[src/rtl/scope_trigger_multi.sv]
// Multi-channel logic-analyser trigger: per-channel level/edge hit detection,
// OR/AND combining, arm/holdoff/auto-rearm sequencing and a trigger counter.
module scope_trigger_multi #(
   parameter int NSIG     = 8,
   parameter int HOLDOFFW = 16,
   parameter int CNTW     = 16
) (
   input  logic                clk,
   input  logic                rst_n,
   input  logic [NSIG-1:0]     sig,
   input  logic [3*NSIG-1:0]   conf,
   input  logic                combine,
   input  logic [HOLDOFFW-1:0] holdoff,
   input  logic                auto_rearm,
   input  logic                arm,
   input  logic                disarm,
   output logic [NSIG-1:0]     sigout,
   output logic                changed,
   output logic                triggered,
   output logic                armed,
   output logic [CNTW-1:0]     trig_count
);

   typedef enum logic [1:0] {S_IDLE, S_ARMED, S_HOLDOFF} state_t;

   state_t              state_q, state_d;
   logic [HOLDOFFW-1:0] hcnt_q, hcnt_d;
   logic [NSIG-1:0]     sigout_q, sigout_d;
   logic                changed_q, changed_d;
   logic                triggered_q, triggered_d;
   logic                armed_q, armed_d;
   logic [CNTW-1:0]     trig_count_q, trig_count_d;

   logic [NSIG-1:0]     hit;
   logic [NSIG-1:0]     en;
   logic [1:0]          mode;
   logic                pol;
   logic                cond;

   // old value is the registered copy, new value is the live input
   always_comb begin
      hit  = '0;
      en   = '0;
      mode = '0;
      pol  = 1'b0;
      for (int i = 0; i < NSIG; i++) begin
         mode  = conf[3*i +: 2];
         pol   = conf[3*i+2];
         en[i] = (mode != 2'd0);
         case (mode)
            2'd1:    hit[i] = (sig[i] == pol);
            2'd2:    hit[i] = (sig[i] != sigout_q[i]) && (sig[i] == pol);
            2'd3:    hit[i] = (sig[i] != sigout_q[i]);
            default: hit[i] = 1'b0;
         endcase
      end
      if (combine) cond = (en != '0) && ((hit & en) == en);
      else         cond = ((hit & en) != '0);
   end

   always_comb begin
      state_d      = state_q;
      hcnt_d       = hcnt_q;
      trig_count_d = trig_count_q;
      triggered_d  = 1'b0;
      sigout_d     = sig;
      changed_d    = |(sig ^ sigout_q);
      if (disarm) begin
         state_d = S_IDLE;
      end else begin
         case (state_q)
            S_IDLE: if (arm) state_d = S_ARMED;
            S_ARMED: begin
               if (cond) begin
                  state_d      = S_HOLDOFF;
                  triggered_d  = 1'b1;
                  trig_count_d = trig_count_q + 1'b1;
                  hcnt_d       = holdoff;
               end
            end
            S_HOLDOFF: begin
               if (hcnt_q != '0) hcnt_d = hcnt_q - 1'b1;
               else              state_d = auto_rearm ? S_ARMED : S_IDLE;
            end
            default: state_d = S_IDLE;
         endcase
      end
      armed_d = (state_d == S_ARMED);
   end

   always_ff @(posedge clk) begin
      if (!rst_n) begin
         state_q      <= S_IDLE;
         hcnt_q       <= '0;
         sigout_q     <= '0;
         changed_q    <= 1'b0;
         triggered_q  <= 1'b0;
         armed_q      <= 1'b0;
         trig_count_q <= '0;
      end else begin
         state_q      <= state_d;
         hcnt_q       <= hcnt_d;
         sigout_q     <= sigout_d;
         changed_q    <= changed_d;
         triggered_q  <= triggered_d;
         armed_q      <= armed_d;
         trig_count_q <= trig_count_d;
      end
   end

   assign sigout     = sigout_q;
   assign changed    = changed_q;
   assign triggered  = triggered_q;
   assign armed      = armed_q;
   assign trig_count = trig_count_q;

endmodule

[config.mk]
export PLATFORM = ihp-sg13g2
export DESIGN_NAME = scope_trigger_multi
export DESIGN_NICKNAME = d
export VERILOG_FILES = /design/src/rtl/scope_trigger_multi.sv
export SDC_FILE = /design/constraint.sdc
export NUM_CORES = 1
export LEC_CHECK = 0
export ABC_CLOCK_PERIOD_IN_PS = 2600
export BUFFER_PORTS_ARGS = -buffer_cell sg13g2_buf_2
export CORE_MARGIN = 20
export CORE_UTILIZATION = 30
export DETAILED_ROUTE_END_ITERATION = 10
export SKIP_CTS_REPAIR_TIMING = 1
export SLEW_MARGIN = 20
export SYNTH_ARGS = -nofsm -noshare
export SYNTH_HDL_FRONTEND = slang
export SYNTH_SLANG_ARGS = --single-unit
[constraint.sdc]
create_clock -name clk -period 2.6 [get_ports clk]
set_input_delay 0.26 -clock clk [delete_from_list [all_inputs] [get_ports clk]]
set_output_delay 0.26 -clock clk [all_outputs]
set_load 0.02 [all_outputs]
[Yosys cells after proc, flatten, opt, wreduce, memory -nomap -nowiden]
Index checks and enable logic that the tools add are counted.
Cells by class
  add/subtract/negate cells: 2
  equal/unequal tests: 46
  multiplexer cells: 19
  bitwise logic cells: 5
  reductions and logical operators: 26
Operators with widths (number)
  equality test 2 bit (second input constant): 17
  2-to-1 mux 16 bit: 2
  case mux 16 bit (2 select lines): 1
  case mux 1 bit (3 select lines): 8
  equality test 2 x 1 -> 1 bit (second input constant): 10
  nonzero test 2 bit: 9
  adder 16 x 1 -> 16 bit (second input constant): 1
  nonzero test 16 bit: 1
  nonzero test 8 bit: 2
  subtractor 16 x 1 -> 16 bit (second input constant): 1
  logical AND 1 bit: 9
  bitwise AND 8 bit: 1
  equality test 1 bit: 8
  equality test 8 bit: 1
  2-to-1 mux 2 bit: 4
  != test 1 bit: 8
  OR reduction 8 bit: 1
  XOR 8 bit: 1
  case mux 2 bit (3 select lines): 1
  != test 2 bit (second input constant): 2
  AND reduction 4 bit: 1
  2-to-1 mux 1 bit: 3
  NOT 1 bit: 3
  AND reduction 3 bit: 1
  other kinds (2): 2
Word-level totals
  register bits: 45
  input port bits: 54
  logic and storage cells: 105

[Depth between registers and ports, before layout]
Gate-level depths: netlist of the first run.
  depth in word-level cells: 11
  depth in mapped cells: 11

[Worst setup path before layout of the first run]
OpenSTA, ideal clock, no wires.
  kind: input -> register
  start: input conf[13]
  end: register trig_count_q[15], in the netlist trig_count[15]
  setup time: 0.122 ns
  data arrival time: 1.508 ns
  required time: 2.478 ns
  path slack: 0.970 ns
  cell stages on the path: 10
  path buffers: 2
  cells stage by stage: buf_8 -> xor2_1 -> a22oi_1 -> and4_1 -> nand3_1 -> a221oi_1 -> o21ai_1 -> buf_4 -> nor4_1 -> mux2_1
Between the ends
  longest elaborated chain between the ends: 7
  elaborated cells on any way between the ends: 12
  classes of those cells: 4 x eq/ne; 2 x mux; 1 x bitwise; 5 x reduce/logical
RTL lines
  start: declaration: line 11  | input logic [3*NSIG-1:0] conf,
  equality test 2 bit or equality test 2 x 1 -> 1 bit (tied branches): line 50  | case (mode)
  case mux 1 bit (3 select lines): line 50
  bitwise AND 8 bit: line 57, 58
  equality test 8 bit: line 57  | if (combine) cond = (en != '0) && ((hit & en) == en);
  logical AND 1 bit: line 57
  2-to-1 mux 1 bit *: line 57
  AND reduction 3 bit (no line) *
  end signal: assignment: line 107  | trig_count_q <= trig_count_d;
  end: declaration: line 32  | logic [CNTW-1:0] trig_count_q, trig_count_d;
Every way passes the cells marked *; elsewhere a longest branch is shown, timed or not.
A chain may end at the register's enable or synchronous reset.

[Final worst setup path of the first run]
  start: register sigout_q[3], in the netlist sigout[3]
  end: register hcnt_q[7]
Between the ends
  longest elaborated chain between the ends: 9
  elaborated cells on any way between the ends: 10
  classes of those cells: 3 x eq/ne; 2 x mux; 1 x bitwise; 4 x reduce/logical
RTL lines
  start: declaration: line 28  | logic [NSIG-1:0] sigout_q, sigout_d;
  start signal: assignment: line 103  | sigout_q <= sigout_d;
  != test 1 bit *: line 52, 53
  logical AND 1 bit: line 52  | 2'd2: hit[i] = (sig[i] != sigout_q[i]) && (sig[i] == pol);
  case mux 1 bit (3 select lines) *: line 50
  bitwise AND 8 bit *: line 57, 58
  equality test 8 bit: line 57
  logical AND 1 bit: line 57
  2-to-1 mux 1 bit *: line 57
  != test 2 bit (no line) *
  AND reduction 4 bit (no line) *
  end signal: assignment: line 102  | hcnt_q <= hcnt_d;
  end: declaration: line 27  | logic [HOLDOFFW-1:0] hcnt_q, hcnt_d;
Marked as above.

==> results of run 1 <==
==> cells by family after synthesis <==
| group | after synthesis | share of synthesized area (%) |
|---|---|---|
| xor+xnor | 23 | 5.590 |
| flops | 44 | 36.09 |
| buf+inv | 60 | 8.719 |
| other cells | 1 | 0.1215 |
| compound gates | 96 | 16.19 |
| mux | 22 | 6.683 |
| simple gates | 168 | 26.61 |
==> through the flow <==
stage                     setup slack, ns  hold slack, ns  instance area [um^2]  cells  power [W]
after floorplan                    0.9704          0.2663                  6285    457   0.001071
after global placement             0.4585          0.2766                  6806    530   0.001128
after detailed placement           0.4224          0.2864                  6806    530   0.001132
after CTS                          0.5534          0.2556                  7040    543   0.001584
after global routing               0.3191          0.2541                  7040    543   0.001632
final                              0.5919          0.2692                  7040    543   0.001569
==> flip-flops by register name (all words and copies together) (netlist names) <==
register	flops
changed	1
hcnt_q	16
sigout	8
state_q	2
trig_count	16
triggered	1
==> worst paths after layout <==
check	to	slack, ns	cells past startpoint
worst max-delay path	hcnt_q[7]	0.59	9
worst min-delay path	sigout[6]	0.27	2
worst max register to register	hcnt_q[7]	0.59	9
worst min register to register	hcnt_q[6]	0.29	2
==> final cells by class <==
type / count / area, um^2 / share of cell area [%]
multi-input cells: 309 / 3290 / 46.73
clock inverters: 4 / 21.77 / 0.3093
inverters: 38 / 206.8 / 2.938
clock buffers: 9 / 212.3 / 3.015
repair buffers: 95 / 834.6 / 11.86
flip-flops and latches: 44 / 2156 / 30.62
tie cells: 44 / 319.3 / 4.536
==> power breakdown <==
part	internal (W)	switching, W
Combinational	0.0000832	0.000103
Sequential	0.000930	0.00000916
Clock	0.000259	0.000184
Total	0.00127	0.000296
==> Yosys cell counts, types with 12 or more instances <==
library cell / instances
dfrbpq_1: 44
inv_1: 38
o21ai_1: 35
a21oi_1: 34
nor2_1: 27
nor2b_1: 24
mux2_1: 22
and2_1: 21
nand3_1: 20
nand2_1: 16
buf_1: 12
xor2_1: 12
==> per-layer routing <==
metal	wire [um]	GRT usage, %	up-vias
Metal2	7390	14.66	1356
Metal5	0	0	-
Metal3	5560	8.225	44
Metal4	210	0	0
Metal1	-	-	1684
==> critical path, delay by kind of cell, from the launching register on <==
family,cells,cell delay [ns]
AO/OA/AOI/OAI,4,0.47
flip-flops,1,0.21
multiplexers,1,0.20
buffers and inverters,1,0.23
AND/OR/NAND/NOR,3,0.76
==> metrics, run 1 <==
Clock Latency Late Sink=0.18 ns; Seq/Total Area, Yosys=36.09%; ANT nets after route=0; CTS tree=built; starting density of the core=31.21%; DR pass1 iterations=4; initial antenna violation count=0; Final Hold Viols=0; initial DRC count=143; post-DP HPWL=10.80 mm; Main synth FF type=dfrbpq_1; I/O pin count=81; Synth area leader=dfrbpq_1; largest net degree at the start of global routing=9; most common cell after layout, fill and taps aside=buf_2; routed vias/inst=5.680; first-pass GRT wire length=20.94 mm; CP peak stage delay=0.38 ns; core area=19140 um^2; GR Overflow Total=0; TNS Setup=0 ns; via count=3084; CTS HTree Levels=3; Max Freq=498.0 MHz; Max Slew Vio Count=0; crit path cell chain=and2_1 -> o21ai_1 -> a22oi_1 -> nor4_1 -> a21oi_2 -> nor3_2 -> buf_1 -> mux2_1 -> a21oi_1; maximum VDD drop=2.665 mV; share of cells above drive strength 1=17.13%; final cycle utilization of the critical path=77.23%; Layout Nets=595; Die Span X=181.1 um; Pleak=775.6 nW; Worst-Margin Slew=0.4109 ns; mean post-synth cell area=14.43 um^2; Post-Synthesis Cells=414; Max FO, Critical Path=7; Max Root-Sink Buffers=2; outcome=completed; Fill cells=1292; via count of the first global-routing pass=3169; Pwr per Cell Area=222.9 nW/um^2; Final Setup Violations=0; Final GP Congestion=0.5163; routed len/inst=24.24 um; CP startpoint=sigout[3]; Hold Startpoint=sig[6]; fin crit period=2.008 ns; classification of the worst setup path=flop to flop; Slew headroom=83.61%; GRT Overall Usage=5.538%; Max-Cap Viols=0; commonest non-fill, non-tap cells in the layout=buf_2, dfrbpq_1, tiehi; WP data required=2.64 ns; drt total wl=13.16 mm; row count=36; CTS buffer count=9; max-fanout violation count=0; crit path max-delay cell type=nor4_1; diodes inserted=0; Cell Area, Synth=5973 um^2; Critical Path Source Type=flop; clock skew=0.004543 ns; main area contributors after synthesis=dfrbpq_1, mux2_1, o21ai_1, a21oi_1, nor2b_1; die area=32800 um^2; clk sinks=44; reg-to-reg startpoint=sigout[3]; I/O Buffers=80; CP arrival=2.05 ns; Taps Inserted=0; Layout area overhead=17.86%; Hold Path Class=primary input to flop; top cell type's share of synthesized area=36.09%; Seq cells post-synth=44; count of cell types in the netlist=31; die height=181.1 um; Syn. warnings=1; Clk pin slew, worst setup/hold paths=0.03 ns; RSZ-0062 raised after global routing=false; Root Buffer=buf_8; Final Util=36.78%; drt drc=0; Worst setup EP type=flop
Power figures use the tool's default switching activity.
==> inputs of run 2 (changes only) <==
--- a/config.mk
+++ b/config.mk
@@ -5,7 +5,8 @@
 export SDC_FILE = /design/constraint.sdc
 export NUM_CORES = 1
 export LEC_CHECK = 0
-export ABC_CLOCK_PERIOD_IN_PS = 2600
+export ABC_AREA = 1
+export ABC_CLOCK_PERIOD_IN_PS = 1750
 export BUFFER_PORTS_ARGS = -buffer_cell sg13g2_buf_2
 export CORE_MARGIN = 20
 export CORE_UTILIZATION = 30
==> constraint.sdc (replaced) <==
create_clock -name clk -period 1.75 [get_ports clk]
set_input_delay 0.175 -clock clk [delete_from_list [all_inputs] [get_ports clk]]
set_output_delay 0.175 -clock clk [all_outputs]
set_load 0.02 [all_outputs]
==> run 2 against run 1 <==
  * Routed wire length decreased by 17%
  * Register-to-register slack got worse by 0.52 ns
  * Worst hold slack got worse by 0.18 ns
  * Design area decreased by 6.5%
  * Critical path type unchanged
  * Highest routed layer unchanged
  * Sequential power increased by 48%
  * Largest power group unchanged
  * Synthesized area decreased by 13%
  * Combinational power increased by 51%
==> metrics, run 2 <==
outcome=completed; core area=16840 um^2 (-12%); CTS tree=built; R2R setup slack=0.07 ns (-0.52 ns); Max Freq=595.7 MHz (+20%); hold path cells=2 (unchanged); I/O Buffers=80 (unchanged); Worst-Margin Slew=0.2123 ns (-0.1986 ns); GR Overflow Total=0 (unchanged); DR pass1 iterations=4 (unchanged); routed vias/inst=5.020 (-12%); mean post-synth cell area=13.32 um^2 (-7.7%); clock skew=0.008900 ns (+0.004357 ns); most numerous cell in the Yosys netlist=nand2_1; GRT Overall Usage=5.009% (-0.53 points); Die Span X=171.2 um (-5.4%); count of cell types in the netlist=29 (-6.5%); Seq/Total Area, Yosys=41.71% (+5.6 points); Pwr per Cell Area=322.9 nW/um^2 (+45%); Main synth FF type=dfrbpq_1; die area=29320 um^2 (-11%); dpl ws=-0.04520 ns (-0.4676 ns); die height=171.2 um (-5.4%); Register-to-Register Path Depth=13 (+4); Max Root-Sink Buffers=2 (unchanged); Root Buffer=buf_4; Pleak=660.7 nW (-15%); most common library cells after synthesis=nand2_1, inv_1, dfrbpq_1; power after layout=0.002125 W (+35%); final std cells w/o fill=550 (+1.3%); initial antenna violation count=0 (unchanged); commonest non-fill, non-tap cells in the layout=buf_2, nand2_1, inv_1; row count=34 (-5.6%); via count=2761 (-10%); Metal2 Wirelength=5.556 mm (-25%); Layout Nets=599 (+0.67%); Cells after DPL=531 (+0.19%); RSZ-0062 raised after global routing=true; initial DRC count=71 (-50%); Max FO, Critical Path=6 (-1); Max Slew Vio Count=0 (unchanged); I/O pin count=81 (unchanged); final setup margin=0.07132 ns (-0.5206 ns); CP arrival=1.79 ns (-0.26 ns); Syn. warnings=1 (unchanged); first-pass GRT wire length=16.54 mm (-21%); CTS buffer count=9 (unchanged); final cycle utilization of the critical path=95.92% (+19 points); Synth area leader=dfrbpq_1; Post-Synthesis Cells=388 (-6.3%); CTS HTree Levels=3 (unchanged); Critical Path Source Type=flop; Clock Latency Late Sink=0.23 ns (+0.05 ns); via count of the first global-routing pass=2779 (-12%); routed len/inst=19.97 um (-18%); Taps Inserted=0 (unchanged); most common cell after layout, fill and taps aside=buf_2; hold path endpoint=state_q[0]; Metal3 wire len=5.312 mm (-4.5%); main area contributors after synthesis=dfrbpq_1, nand2_1, nand3_1, xnor2_1, a21oi_1; maximum VDD drop=6.927 mV (+160%); WP data required=1.86 ns (-0.78 ns); Final Util=39.08% (+2.3 points); starting density of the core=30.68% (-0.53 points); fin crit period=1.679 ns (-0.3294 ns); post-DP HPWL=9.052 mm (-16%); Hold Path Class=primary input to flop; drt total wl=10.98 mm (-17%); Metal4 routed WL=113 um (-46%); Final GP Congestion=0.4838 (-6.3%); Layout area overhead=27.35%; top cell type's share of synthesized area=41.71% (+5.6 points); Max-Cap Viols=0 (unchanged); Clk pin slew, worst setup/hold paths=0.05 ns (+0.02 ns); Worst setup EP type=flop; Final Setup Violations=0 (unchanged); clk sinks=44 (unchanged); Final Hold Viols=0 (unchanged); classification of the worst setup path=flop to flop; Hold Startpoint=disarm; share of cells above drive strength 1=24.00% (+6.9 points); reg-to-reg startpoint=hcnt_q[0]; diodes inserted=0 (unchanged); Seq cells post-synth=44 (unchanged); drt drc=0 (unchanged); largest net degree at the start of global routing=9 (unchanged); max-fanout violation count=0 (unchanged); ANT nets after route=0 (unchanged); Slew headroom=91.53% (+7.9 points); Cell Area, Synth=5167 um^2 (-13%); Crit Reg-Reg Endpoint=hcnt_q[10]
## run 2: cell types whose count changed after synthesis, moves of 14 or more
cell     previous run  this run
nand2_1            16        73
mux2_1             22         0
and2_1             21         1
o21ai_1            35        20
nand3_1            20        34
## run 2: kinds of logic after synthesis
family	Yosys count	synth area share [%]
AND/OR/NAND/NOR	209	35.11
buffers and inverters	61	7.619
XOR/XNOR	23	6.461
other	1	0.1404
flip-flops	44	41.71
AO/OA/AOI/OAI	50	8.954
## run 2: final cells by class
cell class / instances / area (um^2)
Clock inverter: 4 / 21.77
Fill cell: 1133 / 10260
Multi-Input combinational cell: 282 / 2644
Timing Repair Buffer: 118 / 1031
Inverter: 46 / 254.0
Clock buffer: 12 / 152.4
Tie cell: 44 / 319.3
Sequential cell: 44 / 2159
## run 2: per-stage QoR
step                setup TNS [ns]  area (um^2)  hold WS [ns]
floorplan                  -0.5732         5481        0.2337
global placement                 0         6336        0.2873
detailed placement        -0.04520         6336        0.2906
CTS                       -0.05951         6510       0.07761
global route                -1.460         6581       0.06868
finish                           0         6581       0.09237
## run 2: worst max path at each step
stage,start,end,slack [ns],depth (start not counted)
detailed placement,trig_count[1],trig_count[15],-0.05,16
global placement,trig_count[1],trig_count[15],0.02,16
CTS,trig_count[1],trig_count[15],-0.06,16
global route,hcnt_q[0],hcnt_q[14],-0.11,13
floorplan,hcnt_q[0],hcnt_q[1],-0.06,14
finish,hcnt_q[0],hcnt_q[10],0.07,13
## run 2: worst max-delay path, stage by stage (launching register included)
cell and delay, ns:
dfrbpq_2 0.19, nor2_2 0.06, nand3_1 0.12, nor3_2 0.10
nand3_1 0.15, nor3_2 0.11, nand3_1 0.14, nor3_2 0.10
nand3_1 0.12, nand3_1 0.14, nand2_2 0.08, buf_2 0.12
nand2_1 0.04, nor2b_1 0.09
## run 2: layer usage
layer / global-route usage, % / part of all wire [%] / vias to the layer above
Metal5: 0 / 0 / -
Metal1: - / - / 1554
Metal4: 0 / 1.0 / 0
Metal3: 8.700 / 48 / 23
Metal2: 11.64 / 51 / 1184
## run 2: power by group
| part | internal, W | switching [W] |
|---|---|---|
| registers | 0.00138 | 0.00000976 |
| clock network | 0.000215 | 0.000236 |
| logic | 0.000127 | 0.000154 |
| total | 0.00172 | 0.000400 |
==> inputs of run 3 (changes only) <==
--- a/config.mk
+++ b/config.mk
@@ -5,7 +5,6 @@
 export SDC_FILE = /design/constraint.sdc
 export NUM_CORES = 1
 export LEC_CHECK = 0
-export ABC_AREA = 1
 export ABC_CLOCK_PERIOD_IN_PS = 1750
 export BUFFER_PORTS_ARGS = -buffer_cell sg13g2_buf_2
 export CORE_MARGIN = 20
==> run 3 against run 2 <==
  * Final cell count is 4.4% higher
  * Global-route usage grew 0.70 points
  * Sequential power barely moved
  * Core utilization down 0.52 points
  * Setup slack gained 0.0018 ns
  * Flip-flop and latch count is the same
  * Clock power up 44%
  * Clock-buffer cell count decreased by 3
==> metrics, run 3 (synthesized netlist as in run 1, its figures left out) <==
Slew headroom=87.65% (-3.9 points); share of cells above drive strength 1=19.51% (-4.5 points); Max FO, Critical Path=8 (+2); Clock Latency Late Sink=0.17 ns (-0.06 ns); clk sinks=44 (unchanged); Pwr per Cell Area=318.8 nW/um^2 (-1.3%); Taps Inserted=0 (unchanged); Max-Cap Viols=0 (unchanged); Max Slew Vio Count=0 (unchanged); final cycle utilization of the critical path=95.82% (-0.10 points); I/O pin count=81 (unchanged); commonest non-fill, non-tap cells in the layout=buf_2, tiehi, inv_1; fin crit period=1.677 ns (-0.001782 ns); Fill cells=1283 (+13%); Final GP Congestion=0.5159 (+6.6%); initial DRC count=201 (+180%); final instance area=7379 um^2 (+12%); multi-input logic area=3311 um^2 (+25%); Die Span X=181.1 um (+5.8%); Layout Nets=626 (+4.5%); most common cell after layout, fill and taps aside=buf_2; reg-to-reg startpoint=sigout[3]; die height=181.1 um (+5.8%); post-DP HPWL=11.41 mm (+26%); I/O Buffers=80 (unchanged); ANT nets after route=0 (unchanged); CP arrival=1.71 ns (-0.08 ns); RSZ-0062 raised after global routing=true; outcome=completed; initial antenna violation count=0 (unchanged); Clk pin slew, worst setup/hold paths=0.03 ns (-0.02 ns); drt total wl=13.83 mm (+26%); diodes inserted=0 (unchanged); Max Freq=596.3 MHz (+0.11%); placed inst area=7069 um^2 (+12%); power after layout=0.002353 W (+11%); CTS HTree Levels=3 (unchanged); GR Overflow Total=0 (unchanged); starting density of the core=31.21% (+0.53 points); Max Root-Sink Buffers=2 (unchanged); Hold Path Class=primary input to flop; routed vias/inst=5.697 (+13%); Hold Startpoint=sig[6]; first-pass GRT wire length=21.66 mm (+31%); Final Setup Violations=0 (unchanged); Worst setup EP type=flop; routed len/inst=24.09 um (+21%); DR pass1 iterations=4 (unchanged); via count of the first global-routing pass=3320 (+19%); die area=32800 um^2 (+12%); maximum VDD drop=3.385 mV (-51%); Pleak=760.9 nW (+15%); Register-to-Register Path Depth=11 (-2); GRT Overall Usage=5.704% (+0.70 points); row count=36 (+5.9%); clock skew=0.003286 ns (-0.005614 ns); Root Buffer=buf_8; Worst-Margin Slew=0.3097 ns (+0.09739 ns); CP startpoint=sigout[3]; Layout area overhead=23.54%; Final Hold Viols=0 (unchanged); largest net degree at the start of global routing=9 (unchanged); max-fanout violation count=0 (unchanged); CTS tree=built; Reg area=2161 um^2 (about the same); CTS buffer count=9 (unchanged); drt drc=0 (unchanged); Critical Path Source Type=flop; classification of the worst setup path=flop to flop; core area=19140 um^2 (+14%); via count=3270 (+18%); WP data required=1.78 ns (-0.08 ns); hold path cells=2 (unchanged)
[run 3: cell types whose count changed in the layout (fill, tap and decap cells not counted), moves of 13 or more]
cell	before	now
o21ai_1	20	35
and2_1	1	21
nand3_1	34	20
buf_8	0	13
nand2_1	69	16
mux2_1	0	22
nand2_2	14	0
[run 3: power breakdown]
part,switching [W],internal [W]
Clock,0.000268,0.000385
Sequential,0.0000113,0.00138
Combinational,0.000165,0.000140
Total,0.000444,0.00191
[run 3: path summary, 6_finish.rpt]
check / end / slack [ns]
setup / recovery: hcnt_q[5] / 0.07
hold / removal: sigout[6] / 0.18
setup reg to reg: hcnt_q[5] / 0.07
hold reg to reg: hcnt_q[6] / 0.28
[run 3: worst max-delay path: stages (launching register included)]
cell and delay, ns:
dfrbpq_2 0.21, xnor2_1 0.12, a22oi_1 0.12, and4_1 0.18, nand3_1 0.10, a221oi_1 0.20, buf_2 0.15, nor3_2 0.05
buf_8 0.10, buf_8 0.08, mux2_1 0.12, o21ai_1 0.10
[run 3: area by class of cell]
class	count	area share (%)
Multi-Input combinational cell	309	44.87
Timing Repair Buffer	126	15.54
Clock buffer	9	2.877
Tie cell	44	4.328
Inverter	38	2.803
Clock inverter	4	0.2951
Sequential cell	44	29.28
[run 3: metrics by stage]
step | setup WS (ns) | hold WS, ns | setup TNS, ns | instances | utilization [%]
after global placement | -0.06123 | 0.2797 | -0.1166 | 556 | 36.94
final | 0.07310 | 0.1808 | 0 | 574 | 38.56
after global routing | -0.04225 | 0.1711 | -0.3038 | 574 | 38.56
after detailed placement | -0.05736 | 0.2816 | -0.1451 | 556 | 36.94
after floorplan | 0.1624 | 0.2615 | 0 | 457 | -
after CTS | -0.05400 | 0.1685 | -0.1065 | 569 | 38.16
[run 3: per-layer routing]
layer   up-vias  global-route usage, %  part of all wire (%)  wire (um)
Metal4        0                0.08177                   2.2        299
Metal2     1464                  15.49                    57       7939
Metal3       53                  8.110                    40       5591
Metal5        -                      0                     0          0
Metal1     1753                      -                     -          -
